**config.mk**
```make
export PLATFORM = ihp-sg13g2
export DESIGN_NAME = hazard_scoreboard_flat
export DESIGN_NICKNAME = d
export VERILOG_FILES = /design/src/rtl/hazard_scoreboard_pkg.sv /design/src/rtl/hazard_scoreboard_if.sv /design/src/rtl/hazard_scoreboard_entry.sv /design/src/rtl/hazard_scoreboard.sv /design/src/flat_wrapper.sv
export SDC_FILE = /design/constraint.sdc
export NUM_CORES = 1
export LEC_CHECK = 0
export BUFFER_PORTS_ARGS = -buffer_cell sg13g2_buf_2
export CORE_MARGIN = 30
export CORE_UTILIZATION = 50
export CTS_CLUSTER_DIAMETER = 30
export CTS_CLUSTER_SIZE = 8
export DETAILED_ROUTE_END_ITERATION = 12
export PLACE_DENSITY = 0.68
export SKIP_LAST_GASP = 1
export SLEW_MARGIN = 20
export SYNTH_ARGS = -nofsm -noshare
export SYNTH_HDL_FRONTEND = slang
export SYNTH_SLANG_ARGS = --single-unit
```
**constraint.sdc**
```tcl
create_clock -name Clk -period 2.3 [get_ports Clk]
set_input_delay 0.345 -clock Clk [delete_from_list [all_inputs] [get_ports Clk]]
set_output_delay 0.345 -clock Clk [all_outputs]
set_load 0.01 [all_outputs]
```
**src/rtl/hazard_scoreboard_pkg.sv**
```systemverilog
// Shared constants, types and latency clamp for the decode hazard scoreboard.
package scoreboard_pkg;

    localparam int NUM_REGS = 32;
    localparam int MAX_LAT  = 6;
    localparam int LAT_W    = $clog2(MAX_LAT + 1);
    localparam int REG_W    = $clog2(NUM_REGS);

    typedef logic [LAT_W-1:0] lat_t;
    typedef logic [REG_W-1:0] reg_idx_t;

    function automatic lat_t sat_lat(input lat_t lat);
        return (int'(lat) > MAX_LAT) ? lat_t'(MAX_LAT) : lat;
    endfunction

endpackage

```
**src/rtl/hazard_scoreboard_if.sv**
```systemverilog
// Decode-stage <-> scoreboard signals; decode is the master, scoreboard the slave.
interface hazard_scoreboard_if;
    import scoreboard_pkg::*;

    logic                Hold;
    logic                ID_valid;
    reg_idx_t            ID_rs;
    reg_idx_t            ID_rt;
    logic                ID_uses_rs;
    logic                ID_uses_rt;
    logic                ID_RegWrite;
    reg_idx_t            ID_WriteRegister;
    lat_t                ID_latency;
    logic                ID_stall;
    logic                ID_issue;
    logic [NUM_REGS-1:0] pending_mask;

    modport master (
        output Hold, ID_valid, ID_rs, ID_rt, ID_uses_rs, ID_uses_rt,
               ID_RegWrite, ID_WriteRegister, ID_latency,
        input  ID_stall, ID_issue, pending_mask
    );

    modport slave (
        input  Hold, ID_valid, ID_rs, ID_rt, ID_uses_rs, ID_uses_rt,
               ID_RegWrite, ID_WriteRegister, ID_latency,
        output ID_stall, ID_issue, pending_mask
    );

endinterface

```
**src/rtl/hazard_scoreboard_entry.sv**
```systemverilog
// One per-register countdown: decrements to zero, loads by max rule, freezes on hold.
module scoreboard_entry
    import scoreboard_pkg::*;
(
    input  logic Clk,
    input  logic Rst_n,
    input  logic hold,
    input  logic load,
    input  lat_t lat,
    output lat_t cnt
);

    lat_t dec;

    assign dec = (cnt == '0) ? '0 : cnt - lat_t'(1);

    // A younger, shorter write must never shorten an older pending count.
    always_ff @(posedge Clk) begin
        if (!Rst_n) begin
            cnt <= '0;
        end else if (!hold) begin
            cnt <= (load && (lat > dec)) ? lat : dec;
        end
    end

endmodule

```
**src/rtl/hazard_scoreboard.sv**
```systemverilog
// Decode hazard scoreboard: per-register countdowns, stall/issue, pending mask.
// Optional stall statistics counter enabled by SCOREBOARD_STATS_EN.
module hazard_scoreboard
    import scoreboard_pkg::*;
(
    input  logic                Clk,
    input  logic                Rst_n,
    hazard_scoreboard_if.slave  sb
`ifdef SCOREBOARD_STATS_EN
    ,
    output logic [31:0]         stall_cycles
`endif
);

    logic [NUM_REGS-1:0] pending;
    lat_t                lat_sat;
    logic                wr_en;

    assign lat_sat = sat_lat(sb.ID_latency);

    // Register 0 is hard-wired zero and never tracked.
    assign pending[0] = 1'b0;

    for (genvar r = 1; r < NUM_REGS; r++) begin : g_entry
        lat_t cnt_r;

        scoreboard_entry u_entry (
            .Clk   (Clk),
            .Rst_n (Rst_n),
            .hold  (sb.Hold),
            .load  (wr_en && (sb.ID_WriteRegister == reg_idx_t'(r))),
            .lat   (lat_sat),
            .cnt   (cnt_r)
        );

        assign pending[r] = (cnt_r != '0);
    end

    // Stall looks at the pre-edge counters, so a self-dependent instruction waits only on older writers.
    assign sb.ID_stall     = sb.ID_valid &&
                             ((sb.ID_uses_rs && pending[sb.ID_rs]) ||
                              (sb.ID_uses_rt && pending[sb.ID_rt]));
    assign sb.ID_issue     = sb.ID_valid && !sb.ID_stall && !sb.Hold;
    assign wr_en           = sb.ID_issue && sb.ID_RegWrite;
    assign sb.pending_mask = pending;

`ifdef SCOREBOARD_STATS_EN
    always_ff @(posedge Clk) begin
        if (!Rst_n) begin
            stall_cycles <= '0;
        end else if (sb.ID_stall && !sb.Hold && (stall_cycles != 32'hFFFF_FFFF)) begin
            stall_cycles <= stall_cycles + 32'd1;
        end
    end
`endif

endmodule

```
**src/flat_wrapper.sv**
```systemverilog
// flat-port wrapper written by rule: the top's interface ports become plain ports
module hazard_scoreboard_flat import scoreboard_pkg::*;
  (Clk, Rst_n, sb_Hold, sb_ID_valid, sb_ID_rs, sb_ID_rt, sb_ID_uses_rs, sb_ID_uses_rt, sb_ID_RegWrite, sb_ID_WriteRegister, sb_ID_latency, sb_ID_stall, sb_ID_issue, sb_pending_mask);
  hazard_scoreboard_if sb_i ();
  input  logic Clk;
  input  logic Rst_n;
  input wire logic [$bits(sb_i.Hold)-1:0] sb_Hold;
  input wire logic [$bits(sb_i.ID_valid)-1:0] sb_ID_valid;
  input wire logic [$bits(sb_i.ID_rs)-1:0] sb_ID_rs;
  input wire logic [$bits(sb_i.ID_rt)-1:0] sb_ID_rt;
  input wire logic [$bits(sb_i.ID_uses_rs)-1:0] sb_ID_uses_rs;
  input wire logic [$bits(sb_i.ID_uses_rt)-1:0] sb_ID_uses_rt;
  input wire logic [$bits(sb_i.ID_RegWrite)-1:0] sb_ID_RegWrite;
  input wire logic [$bits(sb_i.ID_WriteRegister)-1:0] sb_ID_WriteRegister;
  input wire logic [$bits(sb_i.ID_latency)-1:0] sb_ID_latency;
  output wire logic [$bits(sb_i.ID_stall)-1:0] sb_ID_stall;
  output wire logic [$bits(sb_i.ID_issue)-1:0] sb_ID_issue;
  output wire logic [$bits(sb_i.pending_mask)-1:0] sb_pending_mask;
  assign sb_i.Hold = sb_Hold;
  assign sb_i.ID_valid = sb_ID_valid;
  assign sb_i.ID_rs = sb_ID_rs;
  assign sb_i.ID_rt = sb_ID_rt;
  assign sb_i.ID_uses_rs = sb_ID_uses_rs;
  assign sb_i.ID_uses_rt = sb_ID_uses_rt;
  assign sb_i.ID_RegWrite = sb_ID_RegWrite;
  assign sb_i.ID_WriteRegister = sb_ID_WriteRegister;
  assign sb_i.ID_latency = sb_ID_latency;
  assign sb_ID_stall = sb_i.ID_stall;
  assign sb_ID_issue = sb_i.ID_issue;
  assign sb_pending_mask = sb_i.pending_mask;
  hazard_scoreboard u_core (.Clk(Clk), .Rst_n(Rst_n), .sb(sb_i));
endmodule
```
**ihp-sg13g2_excerpts/config.mk**
```make
# Excerpt of ihp-sg13g2/config.mk
# The design's config.mk overrides what is set with ?=.
export DONT_USE_CELLS += \
sg13g2_lgcp_1 \
sg13g2_sighold \
sg13g2_slgcp_1 \
sg13g2_dfrbp_2
export IO_PLACER_V ?= Metal2
export IO_PLACER_H ?= Metal3
export MIN_ROUTING_LAYER    ?= Metal2
export MAX_ROUTING_LAYER    ?= Metal5
```
**ihp-sg13g2_excerpts/tech.lef**
```lef
# Excerpt of ihp-sg13g2/lef/sg13g2_tech.lef
LAYER Metal2
  TYPE ROUTING ;
  DIRECTION VERTICAL ;
  PITCH 0.48 ;
  WIDTH 0.20 ;
END Metal2
LAYER Metal3
  TYPE ROUTING ;
  DIRECTION HORIZONTAL ;
  PITCH 0.42 ;
  WIDTH 0.20 ;
END Metal3
LAYER Metal4
  TYPE ROUTING ;
  DIRECTION VERTICAL ;
  PITCH 0.48 ;
  WIDTH 0.20 ;
END Metal4
LAYER Metal5
  TYPE ROUTING ;
  DIRECTION HORIZONTAL ;
  PITCH 0.42 ;
  WIDTH 0.20 ;
END Metal5
# Excerpt of ihp-sg13g2/lef/sg13g2_stdcell.lef
SITE CoreSite
  CLASS CORE ;
  SIZE 0.48 BY 3.78 ;
END CoreSite
```
**ihp-sg13g2_excerpts/setRC.tcl**
```tcl
# Excerpt of ihp-sg13g2/setRC.tcl
# kohm/um and pF/um, for estimates until the routed wires are extracted.
set_layer_rc -layer Metal2 -resistance 2.53519E-03 -capacitance 1.69121E-04
set_layer_rc -layer Metal3 -resistance 1.54329E-03 -capacitance 1.82832E-04
set_layer_rc -layer Metal4 -resistance 6.31424E-04 -capacitance 1.66454E-04
set_layer_rc -layer Metal5 -resistance 6.84051E-04 -capacitance 8.57431E-05
set_wire_rc -signal -resistance 2.07259E-03 -capacitance 1.73072E-04
set_wire_rc -clock -resistance 2.48603E-03 -capacitance 1.44812E-04
```
**ihp-sg13g2_excerpts/cells.lib**
```liberty
/* Excerpt of the cell library that the flow read, with its values unchanged. It holds, for a
   selection of cell families, the type with the most instances after synthesis of run 1. Some cells
   of the worst setup path after synthesis of run 1 are included. Delay tables are given for some
   arcs of that path. Where several tables fit an arc's edges, the slowest sets its delay; tables
   that set no delay on this path are left out. The other tables are samples, cut to their first
   index points. Everything else is left out. */
/* ihp-sg13g2/lib/sg13g2_stdcell_typ_1p20V_25C.lib */
library (sg13g2_stdcell_typ_1p20V_25C) {
  delay_model : table_lookup;
  capacitive_load_unit (1,pf);
  leakage_power_unit : "1pW";
  time_unit : "1ns";
  voltage_unit : "1V";
  input_threshold_pct_fall : 50;
  input_threshold_pct_rise : 50;
  nom_temperature : 25;
  nom_voltage : 1.2;
  output_threshold_pct_fall : 50;
  output_threshold_pct_rise : 50;
  slew_lower_threshold_pct_fall : 20;
  slew_lower_threshold_pct_rise : 20;
  slew_upper_threshold_pct_fall : 80;
  slew_upper_threshold_pct_rise : 80;
  operating_conditions (sg13g2_stdcell_typ_1p20V_25C) {
    process : 1;
    temperature : 25;
    voltage : 1.2;
  }
  power_lut_template (POWER_7x7ds1) {
    variable_1 : input_transition_time;
    variable_2 : total_output_net_capacitance;
  }
  lu_table_template (TIMING_DELAY_7x7ds1) {
    variable_1 : input_net_transition;
    variable_2 : total_output_net_capacitance;
  }
  cell (sg13g2_a21oi_1) {
    area : 9.072;
    cell_leakage_power : 114.477;
    pin (Y) {
      direction : "output";
      function : "!((A1*A2)+B1)";
      max_capacitance : 0.3;
    }
    pin (A1) {
      direction : "input";
      capacitance : 0.00301392;
    }
    pin (A2) {
      direction : "input";
      capacitance : 0.00304949;
    }
    pin (B1) {
      direction : "input";
      capacitance : 0.00287829;
    }
  }
  cell (sg13g2_mux2_1) {
    area : 18.144;
    pin (X) {
      direction : "output";
      function : "(!S*A0)+(S*A1)";
      max_capacitance : 0.3;
      timing () {
        related_pin : "S";
        timing_sense : negative_unate;
        timing_type : combinational;
        when : "(A0 * !A1)";
        cell_fall (TIMING_DELAY_7x7ds1) {
          index_1 ("0.0186, 0.0966, 0.174, 0.3294, 0.6408, 1.263, 2.5074");
          index_2 ("0.001, 0.0234, 0.039, 0.0648, 0.108, 0.18, 0.3");
          values ( \
            "0.138607, 0.204684, 0.240811, 0.299048, 0.395457, 0.555442, 0.821987", \
            "0.171992, 0.237997, 0.274246, 0.332492, 0.428918, 0.58914, 0.855724", \
            "0.193266, 0.259153, 0.295551, 0.353757, 0.450214, 0.610351, 0.876965", \
            "0.223782, 0.289763, 0.326061, 0.384371, 0.480781, 0.640974, 0.90745", \
            "0.268417, 0.334422, 0.370815, 0.429111, 0.525507, 0.685743, 0.952196", \
            "0.330238, 0.396961, 0.433315, 0.491585, 0.588106, 0.748273, 1.01484", \
            "0.412935, 0.481315, 0.517845, 0.576458, 0.672935, 0.833431, 1.0999" \
          );
        }
      }
    }
    pin (A0) {
      direction : "input";
      capacitance : 0.00278055;
    }
    pin (A1) {
      direction : "input";
      capacitance : 0.00288461;
    }
    pin (S) {
      direction : "input";
      capacitance : 0.00505031;
    }
  }
  cell (sg13g2_nand2_1) {
    area : 7.2576;
    cell_leakage_power : 81.2456;
    pin (Y) {
      direction : "output";
      function : "!(A*B)";
      max_capacitance : 0.3;
    }
    pin (A) {
      direction : "input";
      capacitance : 0.00288593;
    }
    pin (B) {
      direction : "input";
      capacitance : 0.00297812;
    }
  }
  cell (sg13g2_o21ai_1) {
    area : 9.072;
    cell_leakage_power : 126.64;
    pin (Y) {
      direction : "output";
      function : "!((A1+A2)*B1)";
      max_capacitance : 0.3;
      internal_power () {
        related_pin : "B1";
        rise_power (POWER_7x7ds1) {
          index_1 ("0.0186, 0.0966, 0.174");
          index_2 ("0.001, 0.0234");
          values ( \
            "0.00172614, 0.00224959", \
            "0.00156982, 0.00200902", \
            "0.00172095, 0.00186158" \
          );
        }
      }
    }
    pin (A1) {
      direction : "input";
      capacitance : 0.00337155;
    }
    pin (A2) {
      direction : "input";
      capacitance : 0.0033406;
    }
    pin (B1) {
      direction : "input";
      capacitance : 0.00320963;
    }
  }
  cell (sg13g2_or2_1) {
    area : 9.072;
    pin (X) {
      direction : "output";
      function : "(A+B)";
      max_capacitance : 0.3;
      timing () {
        related_pin : "A";
        timing_sense : positive_unate;
        timing_type : combinational;
        cell_rise (TIMING_DELAY_7x7ds1) {
          index_1 ("0.0186, 0.0966, 0.174, 0.3294, 0.6408, 1.263, 2.5074");
          index_2 ("0.001, 0.0234, 0.039, 0.0648, 0.108, 0.18, 0.3");
          values ( \
            "0.0563667, 0.122341, 0.165774, 0.237463, 0.357008, 0.555979, 0.887581", \
            "0.0935304, 0.160028, 0.203514, 0.275138, 0.394738, 0.594669, 0.925671", \
            "0.117497, 0.184864, 0.228309, 0.299867, 0.419418, 0.618627, 0.95038", \
            "0.152188, 0.221451, 0.264793, 0.336617, 0.45612, 0.655116, 0.987167", \
            "0.198737, 0.275622, 0.318411, 0.389313, 0.508599, 0.707384, 1.03908", \
            "0.261431, 0.350174, 0.393657, 0.464476, 0.583084, 0.781821, 1.1128", \
            "0.339497, 0.449747, 0.495955, 0.566761, 0.686559, 0.884863, 1.21571" \
          );
        }
      }
    }
    pin (A) {
      direction : "input";
      capacitance : 0.00246875;
    }
    pin (B) {
      direction : "input";
      capacitance : 0.00229712;
    }
  }
}
```
# Word-level counts from Yosys, hierarchy flattened
# Cells that the tools add are included.
[word_totals]
output_inout_bits = 34
reg_bits = 93
[op_classes]
muxes = 67
addsub = 31
magnitude_cmp = 34
eq_ne = 31
reduce_logical = 133
[ops]
columns = ["operator", "n"]
rows = [
  ["$mux W3", 63],
  ["$gt A3 B3 Y1", 31],
  ["$logic_not A3 Y1", 31],
  ["$reduce_bool A3 Y1", 31],
  ["$sub A3 B1 Y3 const B", 31],
  ["$eq A5 B5 Y1 const B", 16],
  ["$logic_and A1 B1 Y1", 68],
  ["$eq A5 B4 Y1 const B", 8],
  ["$eq A5 B3 Y1 const B", 4],
  ["$lt A5 B6 Y1 const B", 2],
  ["$bmux W1 S5", 2],
  ["$eq A5 B2 Y1 const B", 2],
  ["$eq A5 B1 Y1 const B", 1],
  ["$gt A3 B3 Y1 const B", 1],
  ["$logic_not A1 Y1", 2],
  ["$mux W1", 2],
  ["$logic_or A1 B1 Y1", 1],
]

# Depth between registers and ports, before layout
# Gate-level depths: netlist of run 1.
[logic_depth]
ltp_word = 13
depth_mapped = 14
mapped_depth_nobuf = 10

# Modules after synthesis
# From an unflattened synthesis of run 1, not the netlist that was laid out.
[unflattened]
cells_unflattened = 1286
area_unflattened_um2 = 15860.3
[modules_own_cells]
columns = ["module", "instances", "area_per_inst_um2", "cells_each", "seq_area_each_um2"]
rows = [
  ["scoreboard_entry", 31, 431.8, 35, 147.0],
  ["hazard_scoreboard", 1, 2474.8, 201, 0.0],
]

# Worst setup path before layout of run 1
# OpenSTA, ideal clock, no wires.
[synth_timing]
kind = "input to output"
start = "in sb_ID_rs[1]"
end = "out sb_ID_stall"
arrival_ns = 1.488
setup_slack_ns = 0.467
required_ns = 1.955
cell_stages = 9
n_path_buf = 2
path_cell_list = "buf_2 -> inv_1 -> mux2_1 -> a221oi_1 -> a22oi_1 -> nor2_2 -> buf_8 -> or2_1 -> and2_1"
[synth_between]
elab_chain_cells = 5
[synth_lines]
columns = ["item", "line_no", "source"]
rows = [
  ["start, declared", "flat_wrapper.sv:9", "input wire logic [$bits(sb_i.ID_rs)-1:0] sb_ID_rs;"],
  ["$bmux W1 S5", "hazard_scoreboard.sv:41", "((sb.ID_uses_rs && pending[sb.ID_rs]) ||"],
  ["$mux W1 (not written as such)", "hazard_scoreboard.sv:41", ""],
  ["$logic_and A1 B1 Y1", "hazard_scoreboard.sv:41", ""],
  ["$logic_or A1 B1 Y1", "hazard_scoreboard.sv:41", ""],
  ["$logic_and A1 B1 Y1", "hazard_scoreboard.sv:40", "assign sb.ID_stall = sb.ID_valid &&"],
  ["end, declared", "flat_wrapper.sv:16", "output wire logic [$bits(sb_i.ID_stall)-1:0] sb_ID_stall;"],
]
# No other way between the ends. The select of a mux whose other input is x is not followed.

# Worst setup path after layout of run 1
[layout_timing]
start = "reg u_core.g_entry[14].u_entry.cnt[1]"
end = "reg u_core.g_entry[7].u_entry.cnt[1]"
[layout_between]
elab_chain_cells = 13
[layout_lines]
columns = ["item", "line_no", "source"]
rows = [
  ["start, declared", "hazard_scoreboard_entry.sv:10", "output lat_t cnt"],
  ["start signal, assigned", "hazard_scoreboard_entry.sv:22", "cnt <= (load && (lat > dec)) ? lat : dec;"],
  ["$reduce_bool A3 Y1 (*)", "hazard_scoreboard.sv:36", "assign pending[r] = (cnt_r != '0);"],
  ["$bmux W1 S5, on equally long branches", "hazard_scoreboard.sv:41, hazard_scoreboard.sv:42", ""],
  ["$mux W1, on equally long branches", "hazard_scoreboard.sv:41, hazard_scoreboard.sv:42", ""],
  ["$logic_and A1 B1 Y1, on equally long branches", "hazard_scoreboard.sv:41, hazard_scoreboard.sv:42", ""],
  ["$logic_or A1 B1 Y1 (*)", "hazard_scoreboard.sv:41", ""],
  ["$logic_and A1 B1 Y1 (*)", "hazard_scoreboard.sv:40", ""],
  ["$logic_not A1 Y1 (*)", "hazard_scoreboard.sv:43", "assign sb.ID_issue = sb.ID_valid && !sb.ID_stall && !sb.Hold;"],
  ["$logic_and A1 B1 Y1 (*) (2 in series)", "hazard_scoreboard.sv:43", ""],
  ["$logic_and A1 B1 Y1 (*)", "hazard_scoreboard.sv:44", "assign wr_en = sb.ID_issue && sb.ID_RegWrite;"],
  ["$logic_and A1 B1 Y1 (*)", "hazard_scoreboard.sv:31", ".load (wr_en && (sb.ID_WriteRegister == reg_idx_t'(r))),"],
  ["$logic_and A1 B1 Y1 (*)", "hazard_scoreboard_entry.sv:22", ""],
  ["$mux W3 (*)", "hazard_scoreboard_entry.sv:22", ""],
  ["end signal, assigned", "hazard_scoreboard_entry.sv:22", ""],
  ["end, declared", "hazard_scoreboard_entry.sv:10", ""],
]
# Every way passes the cells marked *; elsewhere a longest branch is shown, timed or not. The select of a mux whose other input is x is not followed.
# A chain may end at the register's enable or synchronous reset.

# The excerpt's cells in the synthesized netlist of run 1
[synth_cells_by_type]
columns = ["lib_cell", "n", "area_um2"]
rows = [
  ["nand2_1", 127, 921.7],
  ["o21ai_1", 113, 1025.1],
  ["a21oi_1", 110, 997.9],
  ["mux2_1", 32, 580.6],
  ["or2_1", 31, 281.2],
  ["types not in the excerpt (31)", 772, 11318.8],
  ["all cells", 1185, 15125.4],
]

# Cell delays on the worst setup path before layout of run 1
# OpenSTA, ideal clock, no wires.
[synth_path_start]
kind = "input to output"
port_arrival_ns = 0.3450
[synth_arcs]
columns = ["lib_cell", "arc", "edge_in_out", "in_slew_ns", "fanout", "output_load_pF", "arc_delay_ns", "t_out_ns"]
rows = [
  ["buf_2", "A to X", "fall to fall", 0.0000, 8, 0.0335, 0.0958, 0.4408],
  ["inv_1", "A to Y", "fall to rise", 0.0624, 5, 0.0234, 0.1086, 0.5495],
  ["mux2_1", "S to X", "rise to fall", 0.1059, 1, 0.0030, 0.1804, 0.7299],
  ["a221oi_1", "A1 to Y", "fall to rise", 0.0362, 1, 0.0032, 0.1327, 0.8626],
  ["a22oi_1", "B1 to Y", "rise to fall", 0.1103, 2, 0.0086, 0.1044, 0.9670],
  ["nor2_2", "B to Y", "fall to rise", 0.0888, 7, 0.0429, 0.1877, 1.1547],
  ["buf_8", "A to X", "rise to rise", 0.1942, 10, 0.0537, 0.1446, 1.2993],
  ["or2_1", "A to X", "rise to rise", 0.0469, 2, 0.0056, 0.0834, 1.3827],
  ["and2_1", "B to X", "rise to rise", 0.0362, 1, 0.0100, 0.1056, 1.4882],
]
[synth_capture]
arrival_ns = 1.4882
required_ns = 1.9550
setup_slack_ns = 0.4668

==> results.json, run 1 <==
{
  "grt_pass1_wl_mm": 59.3,
  "worstPathMaxFanout": 8,
  "largest_reg_flops": 93,
  "ys_seq_area_share_pct": 30.1,
  "hold_ws_ns": 0.327,
  "timing.final.crit_share_pct": 95.6,
  "die_x_um": 234,
  "port_buffers": 57,
  "worst_ep_arrival_time_ns": 2.39,
  "ys_warn_count": 1,
  "wl_metal2_mm": 19.4,
  "grt_max_degree": 17,
  "wl_per_cell_um": 29.9,
  "layout_common_cells": "127 x nand2_1, 113 x o21ai_1, 110 x a21oi_1, 104 x buf_1, 102 x nor2_1",
  "hpwl_mm": 30.8,
  "period_minus_slack_ns": 2.20,
  "antenna_found_initial": 0,
  "wl_metal3_mm": 17.8,
  "fin_skew_ns": 0.00755,
  "routed-via-count": 8779,
  "row_count": 45,
  "power_uw": 4340,
  "dieArea_um2": 54700,
  "ios": 59,
  "tns_ns": 0,
  "vdd_drop_max_v": 0.00395,
  "cp.required_ns": 2.49,
  "slew_headroom_pct": 75.0,
  "syn_inst": 1185,
  "tap_cells": 0,
  "status": "complete, but fails checks",
  "violations": "fanout limit",
  "fin_nets": 1359,
  "startpoint_type": "flop",
  "insertion_delay_ns": 0.31,
  "cp-end-kind": "flop",
  "drv_cap": 0,
  "clock.fmax_mhz": 455,
  "h-tree-depth": 4,
  "largestRegisters": "u_core.g_entry.u_entry.cnt (93)",
  "crit_type": "flop to flop",
  "firstDrtPassIters": 5,
  "final_antenna_net_count": 0,
  "syn_area_per_cell_um2": 12.8,
  "grt_usage_pct": 9.52,
  "hold_viol": 0,
  "initial_core_util_pct": 51.3,
  "cts-root-buf": "buf_8",
  "wl_metal4_mm": 2.66,
  "layout_commonest_cell": "nand2_1",
  "area_growth_pct": 11.2,
  "cts_buffer_depth": 2,
  "drv_fanout": 1,
  "leakage_uw": 0.861,
  "diodes": 0,
  "yosysTopAreaCellShare_pct": 30.1,
  "cts_tree": "done",
  "die_y_um": 234,
  "routed_via_density": 6.58,
  "min_path_type": "flop to flop",
  "final_layout_size_suffix_gt1_share_pct": 10.6,
  "synth_area_um2": 15100,
  "rsz0062_at_grt": "false",
  "route.detailed.drc": 0,
  "finalMaxSlewViolations": 0,
  "highest-signal-layer": "Metal4",
  "tightest_slew_ns": 0.626,
  "place.gp.congestion": 0.511,
  "numClockSinks": 93,
  "netlist_top_cells_area": "dfrbpq_1 30%, o21ai_1 6.8%, a21oi_1 6.6%",
  "grt-ovfl-total": 0,
  "drtIter0Drc": 629,
  "ys_ff_latch": 93,
  "numCtsBuffers": 17,
  "finalSetupViolCount": 0,
  "grt_pass1_vias": 8311,
  "cts.clk_slew.worst_paths_ns": 0.03,
  "synth.distinct_cells": 36,
  "p_per_area_nw_per_um2": 258,
  "coreArea_um2": 29500,
  "regMostFlops": "u_core.g_entry.u_entry.cnt",
  "yosys.area.top_type": "dfrbpq_1",
  "drt-total-wl_mm": 39.9
}
==> cells in the mapped netlist <==
cell,instances
a21o_1,14
a21oi_1,110
a21oi_2,1
a221oi_1,18
a22oi_1,33
and2_1,18
and3_1,3
buf_1,101
buf_2,18
buf_4,18
buf_8,3
dfrbpq_1,93
inv_1,61
inv_2,1
mux2_1,32
mux4_1,12
nand2_1,127
nand2_2,1
nand2b_1,29
nand3_1,71
nand3b_1,5
nand4_1,2
nor2_1,102
nor2_2,2
nor2b_1,35
nor3_1,47
nor3_2,40
nor4_1,13
nor4_2,3
o21ai_1,113
or2_1,31
or2_2,1
or3_1,18
or4_1,7
tiehi,1
tielo,1
==> power breakdown <==
group / switching, uW / total (uW) / internal [uW]
clock: 528 / 1570 / 1050
sequential: 28.3 / 2250 / 2220
combinational: 339 / 518 / 178
==> critical path, stage by stage, from the launching register on <==
cell and delay (ns):
dfrbpq_1 0.23, or2_2 0.17, nor2_2 0.07, inv_2 0.07, mux4_1 0.20, mux2_1 0.13, a221oi_1 0.23, nor2_2 0.11
buf_1 0.21, buf_4 0.17, nor3_2 0.18, mux2_1 0.20, a21o_1 0.11
==> repair_timing <==
action	4_1_cts	5_1_grt
hold buffers	0	0
setup buffers	1	2
pin swaps	1	1
setup endpoints to repair	2	9
resized for setup	0	2
==> per-layer routing <==
metal | vias to the layer above | global-route usage [%]
Metal1 | 4352 | -
Metal2 | 4065 | 23.2
Metal3 | 362 | 15.3
Metal4 | 0 | 0.390
Metal5 | - | 0
==> cells by family after synthesis <==
group                  Yosys count  synth area share [%]
DFF                             93                  30.1
muxes                           44                  6.86
and+or+nand+nor                555                  33.8
AOI/OAI and AO/OA              289                  18.7
other                            2                0.0960
buffers and inverters          202                  10.4
==> worst paths after layout <==
path / from / to / slack (ns) / cells past startpoint
min reg2reg: u_core.g_entry[24].u_entry.cnt[2] / u_core.g_entry[24].u_entry.cnt[2] / 0.33 / 2
max reg2reg: u_core.g_entry[14].u_entry.cnt[1] / u_core.g_entry[7].u_entry.cnt[1] / 0.10 / 12
max: u_core.g_entry[14].u_entry.cnt[1] / u_core.g_entry[7].u_entry.cnt[1] / 0.10 / 12
min: u_core.g_entry[24].u_entry.cnt[2] / u_core.g_entry[24].u_entry.cnt[2] / 0.33 / 2
==> area by class of cell <==
class,count,area [um2]
flip-flops and latches,93,4560
multi-input cells,888,9000
inverters,62,339
fillers,1695,12700
tie cells,94,682
clock buffers,17,749
repair buffers,178,1490
clock inverters,3,16.3
==> per-stage QoR <==
stage / cells / util (%) / instance area (um2) / worst slack (ns)
after floorplan: 1277 / - / 15800 / 0.467
after global placement: 1312 / 54.4 / 16000 / 0.188
after detailed placement: 1312 / 54.4 / 16000 / 0.165
after CTS: 1333 / 57.0 / 16800 / 0.0846
after global routing: 1335 / 57.1 / 16800 / 0.000897
final: 1335 / 57.1 / 16800 / 0.100
No activity file was read; power rests on OpenSTA's default activity.
==> run 2, diff against run 1 <==
==> constraint.sdc (replaced) <==
create_clock -name Clk -period 2.3 [get_ports Clk]
set_input_delay 0.115 -clock Clk [delete_from_list [all_inputs] [get_ports Clk]]
set_output_delay 0.115 -clock Clk [all_outputs]
set_load 0.01 [all_outputs]
==> results.json, run 2 (synthesis results as in run 1) <==
{
  "clock.fmax_mhz": 469,
  "antenna_found_initial": 0,
  "placed_cells": 1299,
  "h-tree-depth": 4,
  "row_count": 45,
  "hold_viol": 0,
  "violations": "fanout limit",
  "regMostFlops": "u_core.g_entry.u_entry.cnt",
  "routed_via_density": 6.73,
  "layout_commonest_cell": "nand2_1",
  "status": "complete, but fails checks",
  "route.detailed.drc": 0,
  "drv_fanout": 1,
  "cts_buffer_depth": 2,
  "finalSetupViolCount": 0,
  "r2r_slack_ns": 0.18,
  "routed-via-count": 8887,
  "critPathSlowestCell": "dfrbpq_1",
  "vdd_drop_max_v": 0.00374,
  "fin_nets": 1344,
  "cts_hold_repair.buffers": 0,
  "cts_tree": "done",
  "hpwl_mm": 30.7,
  "drtIter0Drc": 706,
  "slew_headroom_pct": 78.1,
  "worstPathMaxFanout": 8,
  "grt_max_degree": 17,
  "hold_ws_ns": 0.0407,
  "firstDrtPassIters": 5,
  "p_per_area_nw_per_um2": 260,
  "leakage_uw": 0.863,
  "crit_type": "flop to primary output",
  "largest_reg_flops": 93,
  "finalMaxSlewViolations": 0,
  "wl_per_cell_um": 30.2,
  "grt_pass1_vias": 8392,
  "hold_start": "sb_Hold",
  "cts.clk_slew.worst_paths_ns": 0.03,
  "worst_ep_arrival_time_ns": 2.02,
  "die_x_um": 234,
  "ios": 59,
  "tap_cells": 0,
  "diodes": 0,
  "drt-total-wl_mm": 39.9,
  "tightest_slew_ns": 0.550,
  "numClockSinks": 93,
  "coreArea_um2": 29500,
  "cp-end-kind": "primary output",
  "port_buffers": 57,
  "grt_pass1_wl_mm": 60.1,
  "final_antenna_net_count": 0,
  "critical-path-top-delay-family": "simple AND/OR/NAND/NOR gates",
  "cp.required_ns": 2.18,
  "insertion_delay_ns": 0.30,
  "min_path_type": "primary input to flop",
  "crit_start": "u_core.g_entry[14].u_entry.cnt[0]",
  "grt-ovfl-total": 0,
  "design_area_um2": 16700,
  "reg2reg_depth": 12,
  "period_minus_slack_ns": 2.13,
  "place.gp.congestion": 0.510,
  "tns_ns": 0,
  "largestRegisters": "u_core.g_entry.u_entry.cnt (93)",
  "fin_skew_ns": 0.00255,
  "cts-root-buf": "buf_8",
  "placed_area_um2": 15900,
  "final_layout_size_suffix_gt1_share_pct": 10.6,
  "timing.final.crit_share_pct": 92.8,
  "initial_core_util_pct": 51.3,
  "fin_cells": 1320,
  "dieArea_um2": 54700,
  "grt_usage_pct": 9.65,
  "r2r-end": "u_core.g_entry[18].u_entry.cnt[1]",
  "endpoint": "sb_ID_issue",
  "rsz0062_at_grt": "false",
  "path_cells": "or2_2, nor2_2, inv_2, mux4_1, mux2_1, a221oi_1, nor2_2, buf_2, or2_1, nor2b_1, buf_2",
  "startpoint_type": "flop",
  "numCtsBuffers": 17,
  "drv_cap": 0,
  "layout_common_cells": "127 x nand2_1, 113 x o21ai_1, 109 x a21oi_1, 102 x nor2_1",
  "die_y_um": 234,
  "cp.depth": 11,
  "slowest_delay_ns": 0.22,
  "area_growth_pct": 10.2,
  "crit_buf_inv": 3,
  "r2r_start": "u_core.g_entry[14].u_entry.cnt[0]"
}
-- run 2: cell count changes in the layout (fill, tap and decap cells not counted), moves of 2 or more --
cell   before  now
buf_2      68   72
buf_4       3    0
buf_1     104   90
buf_8       4    2
-- run 2: how the worst min path moves through the flow --
stage                                                   end  depth (start not counted)
after floorplan           u_core.g_entry[17].u_entry.cnt[2]                          2
after global placement    u_core.g_entry[27].u_entry.cnt[2]                          2
after detailed placement  u_core.g_entry[17].u_entry.cnt[2]                          2
after CTS                 u_core.g_entry[19].u_entry.cnt[0]                          3
after global routing      u_core.g_entry[19].u_entry.cnt[0]                          3
final                     u_core.g_entry[19].u_entry.cnt[0]                          3
-- run 2: layout make-up --
type / count / area, um2
fill: 1750 / 12800
multi-input combinational: 888 / 8990
sequential: 93 / 4560
timing repair buffer: 163 / 1330
clock buffer: 17 / 749
tie: 94 / 682
inverter: 62 / 339
clock inverter: 3 / 16.3
-- run 2: per-layer routing --
| layer | GRT usage, % | vias to the layer above | wire, um |
|---|---|---|---|
| Metal1 | - | 4325 | - |
| Metal2 | 23.5 | 4085 | 18600 |
| Metal3 | 15.6 | 457 | 18200 |
| Metal4 | 0.311 | 20 | 2950 |
| Metal5 | 0 | - | 176 |
-- run 2: power by group --
group          total, uW  internal [uW]  switching, uW
clock               1580           1050            538
sequential          2250           2220           27.9
combinational        507            171            336
-- run 2: worst min-delay path: stages --
cell	delay (ns)
buf_2	0.09
nand3_1	0.05
nand2_1	0.05
-- run 2: through the flow --
stage | power [uW] | util (%) | setup WS [ns]
after floorplan | 2590 | - | 0.506
after global placement | 2760 | 53.9 | 0.215
after detailed placement | 2760 | 53.9 | 0.161
after CTS | 4350 | 56.5 | 0.107
after global routing | 4470 | 56.5 | 0.00971
final | 4340 | 56.5 | 0.166
-- run 2: what timing repair did --
| item | 4_1_cts | 5_1_grt |
|---|---|---|
| setup buffers | 0 | 1 |
| endpoints found under the setup margin | 1 | 1 |
| pin swaps | 0 | 1 |
| endpoints found under the hold margin | 0 | 0 |
| resized for setup | 1 | 1 |
| cloned | 0 | 0 |
